**src/rtl/loop_sequencer.sv**
```systemverilog
// Down-count loop controller: loads an iteration count, issues one handshaked
// step request per iteration and decrements until the count reaches zero.
module loop_sequencer #(
    parameter int WIDTH = 8
) (
    input  logic             clk,
    input  logic             rst,
    input  logic             start,
    input  logic [WIDTH-1:0] n,
    input  logic             abort,
    input  logic             step_ack,
    output logic             step_req,
    output logic             busy,
    output logic [WIDTH-1:0] cnt,
    output logic             aeq0,
    output logic             done
);

    localparam logic [2:0] S_IDLE  = 3'd0;
    localparam logic [2:0] S_CHECK = 3'd1;
    localparam logic [2:0] S_REQ   = 3'd2;
    localparam logic [2:0] S_DEC   = 3'd3;
    localparam logic [2:0] S_DONE  = 3'd4;

    logic [2:0]       state_q, state_d;
    logic [WIDTH-1:0] cnt_q, cnt_d;

    always_comb begin
        state_d = state_q;
        cnt_d   = cnt_q;
        case (state_q)
            S_IDLE: begin
                if (start) begin
                    cnt_d   = n;
                    state_d = S_CHECK;
                end
            end
            S_CHECK: begin
                if (abort)     state_d = S_IDLE;
                else if (aeq0) state_d = S_DONE;
                else           state_d = S_REQ;
            end
            S_REQ: begin
                // abort beats a same-cycle ack, so the step is dropped uncounted
                if (abort)         state_d = S_IDLE;
                else if (step_ack) state_d = S_DEC;
            end
            S_DEC: begin
                if (abort) begin
                    state_d = S_IDLE;
                end else begin
                    cnt_d   = cnt_q - 1'b1;
                    state_d = S_CHECK;
                end
            end
            S_DONE:  state_d = S_IDLE;
            default: state_d = S_IDLE;
        endcase
    end

    always_ff @(posedge clk) begin
        if (rst) begin
            state_q <= S_IDLE;
            cnt_q   <= '0;
        end else begin
            state_q <= state_d;
            cnt_q   <= cnt_d;
        end
    end

    assign aeq0     = (cnt_q == '0);
    assign cnt      = cnt_q;
    assign busy     = (state_q != S_IDLE);
    assign step_req = (state_q == S_REQ);
    assign done     = (state_q == S_DONE);

endmodule

```
**config.mk**
```make
export PLATFORM = ihp-sg13g2
export DESIGN_NAME = loop_sequencer
export DESIGN_NICKNAME = d
export VERILOG_FILES = /design/src/rtl/loop_sequencer.sv
export SDC_FILE = /design/constraint.sdc
export NUM_CORES = 1
export LEC_CHECK = 0
export ABC_CLOCK_PERIOD_IN_PS = 2800
export BUFFER_PORTS_ARGS = -buffer_cell sg13g2_buf_2
export CAP_MARGIN = 20
export CORE_AREA = 18 18 81 84
export CTS_CLUSTER_SIZE = 6
export DETAILED_ROUTE_END_ITERATION = 10
export DIE_AREA = 0 0 99 102
export GPL_TIMING_DRIVEN = 0
export PLACE_DENSITY = 0.65
export SLEW_MARGIN = 20
export SYNTH_ARGS = -nofsm -noshare
export SYNTH_HDL_FRONTEND = slang
export SYNTH_SLANG_ARGS = --single-unit
```
**constraint.sdc**
```tcl
create_clock -name clk -period 2.8 [get_ports clk]
set_clock_uncertainty 0.1 [all_clocks]
set_input_delay 0.56 -clock clk [delete_from_list [all_inputs] [get_ports clk]]
set_output_delay 0.56 -clock clk [all_outputs]
set_load 0.05 [all_outputs]
```
Word-level counts from Yosys, hierarchy flattened. Cells that the tools add are included.

Bits of input ports: 13. Bits in registers: 11. Output and inout bits: 12. Word-level logic and storage cells: 26.

Multiplexer cells: 10. $add $sub $neg: 1. Equality and inequality tests: 7. Reductions and logical operators: 6.

Operators by type and width (number): 8-bit 2-to-1 mux (2); 8-bit case mux with 2 select lines (1); 3-bit 2-to-1 mux (5); 3-bit case mux with 4 select lines (1); 8-bit zero test (1); 8-bit by 1-bit subtractor with 8-bit output, second input constant (1); 3-bit by 2-bit == test with 1-bit output, second input constant (2); 2-bit != test, second input constant (2); 3-bit by 1-bit == test with 1-bit output, second input constant (1); 3-bit == test, second input constant (1); 3-bit zero test (1); 3-bit != test, second input constant (1); 3-bit AND reduction (1); 3-bit nonzero test (1); 2-bit AND reduction (1); 2-bit nonzero test (1); 1-bit 2-to-1 mux (1).

Depth between registers and ports, before layout. Gate-level depths: netlist of the first run.

Depth after elaboration: 4. Depth in mapped cells: 6. Gate-level depth less buffers: 5.

Least setup slack after synthesis of the first run. No wires, ideal clock.

Path kind: register -> output. From: register cnt_q[0], in the netlist cnt[0]. To: output port aeq0. Buffers on the path: 0. Data arrival time: 909 ps. Path slack: 1231 ps. Cell stages (with the launch flop): 5. Required time: 2140 ps. Cells stage by stage: dfrbpq_1 > nor3_2 > nor2b_2 > nand2_2 > inv_1.

Cells in the longest elaborated chain, start to end: 1.

Ends and longest elaborated chain: start: declaration (RTL line 26) `logic [WIDTH-1:0] cnt_q, cnt_d;`; start signal: assignment (RTL line 67) `cnt_q <= cnt_d;`; 8-bit zero test (RTL line 71) `assign aeq0 = (cnt_q == '0);`; end: declaration (RTL line 15) `output logic aeq0,`.

No other way between the ends.

Final worst setup path of the first run. Same ends and word-level chain as after synthesis.

==> impl_results.md, run 1 <==
- Outcome: finished, final reports clean
- Worst R2R Path Depth: 6
- Post-synthesis xor/xnor area fraction: 0%
- Hold/Removal Path Class: flip-flop to flip-flop
- CTS tree: done
- DP HPWL: 2270 um
- Cells after Synth: 93
- Vias per inst: 5.38
- Unique masters post-synth: 27
- Worst path arrival time: 1.06 ns
- Area taken by multi-input logic gates: 699 sq um
- Post-CTS setup buffer count: 0
- Simple-gate share of the synthesized area: 29.5%
- Die area: 10100 sq um
- Fin. max-slew vios: 0
- CTS root buffer: buf_2
- Post-synthesis register bit count: 11
- PwrDens: 225 nW/um^2
- GRT Overall Usage: 4.23%
- Compound-cell area share of the yosys netlist: 21.4%
- Critical path endpoint category: primary output
- Ant diodes: 0
- Grt ovf: 0
- Final Hold Viols: 0
- Clk buf depth: 2
- Vias: 715
- Ports: 25
- Peak VDD IR: 1050 uV
- Core Footprint: 4010 sq um
- Crit Reg-Reg Endpoint: cnt[0]
- Internal Power: 0.272 mW
- Routability cong.: 0.440
- Sequential area share after synthesis: 41.5%
- Max-slew headroom: 89.3%
- Maxcap violations: 0
- Fin cells: 133
- Global-route wire length before repair: 4670 um
- Clk Latency, worst-skew pair: 0.17 ns
- Period minus WS final: 1.72 ns
- Final period util: 61.5%
- Number of detailed-route iterations in the first pass: 4
- IO Port Bufs: 23
- Initial antenna violation count: 0
- Drt initial violations: 26
- RSZ-0062 raised after global routing: false
- Final setup violation count: 0
- Pin slew with the least headroom to its limit: 0.268 ns
- Drc violations: 0
- Resized cells post-CTS: 0
- DRT antenna net count: 0
- Logic pwr share: 21.7%
- Setup TNS: 0 ns
- Sequential cell area: 539 sq um
- Sw frac: 25.9%
- Main synth FF type: dfrbpq_1
- CTS sink cnt: 11
- Worst Path Required: 2.14 ns
- Worst setup SP type: flip-flop
- Largest net degree at the start of global routing: 9
- Wire per inst: 21.3 um
- Fmax: 581 MHz
- Sw power: 0.0951 mW
- H-tree levels: 1
- Hold depth: 2
- Leakage power: 152 nW
- Number of fillers in the final layout: 276
- Launch point of the worst reg-to-reg path: state_q[2]
- Nets: 147
- Detailed Route WL: 2830 um
- Power share of the clock group: 15.8%
- DP Cell Count: 129
- Rows: 17
- Avg Cell Area, Syn: 13.9 sq um
- Tap Count: 0
- Mux share of post-synthesis cell area: 2.94%
- Max-fanout violation count: 0
- Power Total: 0.368 mW
- Num CTS Buffers: 3
- Clock Pin Slew Worst Setup and Hold Paths: 0.07 ns
- Class of the most critical setup path: flip-flop to primary output
- Synth Cell Area: 1300 sq um
- Hold wc startpoint: cnt[6]
- Vias in the first global route: 728
- Chip Width: 99 um
- Worst-path maximum fanout: 6
- Die H: 102 um
- Seq pwr share: 62.5%
- # hold bufs at CTS: 0
- Share of layout cells above drive strength 1: 25.6%
- Number of synthesis warnings: 1
- Area growth from synthesis to layout: 25.9%
- Hold Path Sink: cnt[6]
- Starting Density: 32.4%
- R2R Setup Slk: 1.53 ns
- Largest family of logic cells by synthesized area: simple AND/OR/NAND/NOR gates
## sequential cells by signal (all words and copies together) (netlist names)
register / count
cnt: 8
state_q: 3
## how the worst max path moves through the flow
stage           start     end  cells past startpoint
2_1_floorplan  cnt[0]    aeq0                      4
3_3_place_gp   cnt[0]    aeq0                      5
3_5_place_dp    abort  cnt[0]                      7
4_1_cts        cnt[0]    aeq0                      5
5_1_grt        cnt[1]    aeq0                      5
6_report       cnt[0]    aeq0                      5
## layer usage
metal / wire, um / vias to the layer above / GRT usage, %
Metal2: 1720 / 309 / 11.8
Metal3: 1070 / 10 / 5.80
Metal5: 0 / - / 0
Metal1: - / 396 / -
Metal4: 39 / 0 / 0
## through the flow
step	hold slack, ns	worst slack (ns)	cell area [sq um]	util, %
floorplan	0.216	1.23	1370	-
global placement	0.221	1.28	1580	39.4
detailed placement	0.236	1.22	1600	39.9
CTS	0.258	1.06	1630	40.7
global route	0.282	0.961	1630	40.7
finish	0.256	1.08	1630	40.7
## power by group through the flow
stage / clock (mW) / sequential, mW / combinational [mW]
final: 0.0580 / 0.230 / 0.0799
after global routing: 0.0686 / 0.230 / 0.0882
after CTS: 0.0616 / 0.229 / 0.0804
after detailed placement: 0 / 0.234 / 0.0798
after global placement: 0 / 0.234 / 0.0782
after floorplan: 0 / 0.245 / 0.0429
## synth_stat cells (2+ instances only)
library cell / count / area (sq um)
nand2_2: 2 / 21.8
nand2b_1: 5 / 45.4
nor2_1: 12 / 87.1
nand3b_1: 2 / 25.4
o21ai_1: 12 / 109
nand2_1: 11 / 79.8
inv_1: 4 / 21.8
dfrbpq_1: 11 / 539
a21o_1: 3 / 38.1
nor4_1: 2 / 21.8
a21oi_1: 10 / 90.7
and2_1: 2 / 18.1
nor3_1: 3 / 27.2
## cell type report
type | count | area share, %
multi-input combinational | 74 | 42.8
sequential | 11 | 33.0
timing repair buffer | 26 | 14.1
tie | 11 | 4.89
buffer | 3 | 1.89
clock buffer | 3 | 1.67
inverter | 4 | 1.33
clock inverter | 1 | 0.333
## worst max-delay path, stage by stage (launching register included)
cell	delay [ns]
dfrbpq_1	0.22
nor3_2	0.20
nor2b_2	0.19
nand2_2	0.10
inv_1	0.05
buf_2	0.14
## logic make-up (layout without fill, tap and decap cells)
group,after synthesis,after routing
buffers and inverters,7,37
multiplexers,2,2
AND/OR/NAND/NOR,44,44
other,1,11
flip-flops,11,11
AO/OA/AOI/OAI,28,28
## cell usage in the layout, fill, tap and decap left out, drive strengths merged
| cell | n |
|---|---|
| nor2b | 2 |
| nor2 | 12 |
| a221oi | 1 |
| nand3b | 2 |
| a22oi | 1 |
| and2 | 2 |
| dfrbpq | 11 |
| nor4 | 2 |
| tiehi | 11 |
| nand3 | 1 |
| nor3 | 4 |
| nand2b | 5 |
| or2 | 1 |
| o21ai | 12 |
| nand2 | 13 |
| mux2 | 2 |
| a21oi | 11 |
| a21o | 3 |
| buf | 32 |
| inv | 5 |
Power figures use the tool's default switching activity.
==> run 2, diff against run 1 <==
Settings changed: ABC_AREA set to 1, ABC_CLOCK_PERIOD_IN_PS 2800 to 1600, PLACE_DENSITY 0.65 to 0.64.
Clock period 2.8 ns to 1.6 ns, I/O delays scaled along.
==> run 2 against run 1 <==
Net effect: clock power grew 79%; worst setup slack lost 0.96 ns; worst hold slack worse by 0.072 ns; sequential power is 81% higher; count of clock-buffer cells in the layout is the same.
==> impl_results.md, run 2 <==
- Grt Metal4 use: 0%
- DRT antenna net count: 0
- GRT Overall Usage: 3.80%
- Top post-synthesis cells by area: dfrbpq_1 (43%), nand2_1 (11%), a21oi_1 (9.3%)
- Class of the most critical setup path: flip-flop to flip-flop
- Final period util: 92.4%
- Fmax: 676 MHz
- Vias in the first global route: 719
- Core Footprint: 4010 sq um
- Drc violations: 0
- # hold bufs at CTS: 0
- Final setup violation count: 0
- Die area: 10100 sq um
- Drt initial violations: 37
- Area growth from synthesis to layout: 33.6%
- Worst path arrival time: 1.44 ns
- Number of fillers in the final layout: 260
- Power Total: 0.736 mW
- DP HPWL: 2060 um
- PwrDens: 436 nW/um^2
- Ant diodes: 0
- Hold Path Sink: state_q[0]
- Avg Cell Area, Syn: 13.2 sq um
- Hold wc startpoint: rst
- Die H: 102 um
- Initial antenna violation count: 0
- R2R Setup Slk: 0.12 ns
- Grt ovf: 0
- CTS sink cnt: 11
- Final Hold Viols: 0
- Synth area leader: dfrbpq_1
- Unique masters post-synth: 20
- Vias: 728
- Hold/Removal Path Class: input pin to flip-flop
- Share of layout cells above drive strength 1: 24.5%
- Worst-path maximum fanout: 5
- Outcome: finished, final reports clean
- Max-slew headroom: 91.1%
- Routability cong.: 0.470
- Detailed Route WL: 2690 um
- Worst Path Required: 1.56 ns
- Area taken by multi-input logic gates: 601 sq um
- Max-fanout violation count: 0
- Tap Count: 0
- Critical path endpoint category: flip-flop
- Clk buf depth: 2
- Metal2 usage in global routing: 9.40%
- Metal3 Track Usage GR: 6.09%
- Hold_ws: 0.184 ns
- Fin. max-slew vios: 0
- Gr busiest metal: Metal2
- Worst R2R Path Depth: 13
- Top post-synthesis cells by count: nand2_1 (20), inv_1 (14), a21oi_1 (13), dfrbpq_1 (11), o21ai_1 (7)
- Maxcap violations: 0
- Clock Pin Slew Worst Setup and Hold Paths: 0.08 ns
- Commonest non-fill, non-tap cells in the layout: buf_2 (27), nand2_1 (20), inv_1 (15), buf_1 (15), a21oi_1 (13)
- Starting Density: 31.5%
- Nets: 161
- Main synth FF type: dfrbpq_1
- Pin slew with the least headroom to its limit: 0.223 ns
- Cells after Synth: 96
- Synth Cell Area: 1260 sq um
- Peak VDD IR: 5260 uV
- CTS root buffer: buf_2
- Global-route wire length before repair: 4260 um
- Period minus WS final: 1.48 ns
- IO Port Bufs: 23
- Max reg flops: 8
- Worst setup SP type: flip-flop
- Sequential area share after synthesis: 42.7%
- Crit Reg-Reg Endpoint: cnt[4]
- Commonest non-fill, non-tap cell in the layout: buf_2
- Vias per inst: 4.95
- Top-count cell post-synth: nand2_1
- Launch point of the worst reg-to-reg path: cnt[0]
- Ports: 25
- Post-synthesis register bit count: 11
- CTS tree: done
- Largest net degree at the start of global routing: 9
- Hold depth: 2
- Number of synthesis warnings: 1
- Clk Latency, worst-skew pair: 0.18 ns
- Leakage power: 151 nW
- Chip Width: 99 um
- Wire per inst: 18.3 um
- Rows: 17
- Sequential cell area: 543 sq um
- Num CTS Buffers: 3
- H-tree levels: 1
- Number of detailed-route iterations in the first pass: 4
- Synth top area share: 42.7%
## run 2: cell count changes after synthesis, sizes merged, moves of 2 or more
| cell | before | now |
|---|---|---|
| inv | 4 | 16 |
| mux2 | 2 | 0 |
| and3 | 0 | 3 |
| a21oi | 11 | 13 |
| and2 | 2 | 0 |
| o21ai | 12 | 7 |
| nand3 | 1 | 3 |
| nand3b | 2 | 0 |
| nor2 | 12 | 4 |
| nand2 | 13 | 20 |
## run 2: critical path, stage by stage, from the launching register on
cell and delay [ns]:
dfrbpq_2 0.23, nor2_2 0.07, nand3_1 0.13, buf_1 0.10
buf_1 0.06, buf_1 0.06, buf_1 0.06, buf_1 0.07
buf_1 0.07, buf_1 0.07, o21ai_1 0.08, nand2_1 0.08
a21o_1 0.12, a21oi_1 0.07
## run 2: per-stage QoR
stage	instance area [sq um]	util, %	instances	setup TNS [ns]	setup slack (ns)
after floorplan	1340	-	106	0	0.162
after global placement	1540	38.5	129	0	0.187
after detailed placement	1570	39.0	132	0	0.162
after CTS	1620	40.4	139	0	0.0234
after global routing	1690	42.1	147	-0.00872	-0.00872
final	1690	42.1	147	0	0.122
## run 2: kinds of logic after synthesis
group                  Yosys count  synth area share, %
AO/OA/AOI/OAI                   24                 18.5
flip-flops                      11                 42.7
buffers and inverters           19                 9.20
AND/OR/NAND/NOR                 41                 29.0
other                            1                0.575
## run 2: layout make-up
cell class	count	share of cell area [%]
buffer	3	1.51
clock buffer	3	1.61
clock inverter	1	0.323
inverter	16	5.38
multi-input combinational	65	35.6
sequential	11	32.2
tie	11	4.73
timing repair buffer	37	18.7
## run 2: repair_timing
item | in CTS | in global routing
resized for setup | 0 | 3
setup buffers | 3 | 8
pin swaps | 3 | 2
setup endpoints to repair | 1 | 1
## run 2: metal layers
metal / routed length (um) / vias to the layer above
Metal1: - / 412
Metal3: 1210 / 8
Metal4: 24 / 0
Metal2: 1460 / 308
Metal5: 0 / -
## run 2: worst max path at each step
| stage | startpoint | endpoint | depth (start not counted) |
|---|---|---|---|
| finish | cnt[0] | cnt[4] | 13 |
| global route | cnt[0] | cnt[4] | 13 |
| detailed placement | cnt[0] | aeq0 | 6 |
| CTS | cnt[0] | aeq0 | 6 |
| floorplan | cnt[0] | aeq0 | 5 |
| global placement | cnt[0] | aeq0 | 6 |
## run 2: power breakdown
part	internal [mW]	switching, mW	total (mW)
logic	0.0800	0.134	0.214
clock network	0.0396	0.0647	0.104
registers	0.403	0.0146	0.417
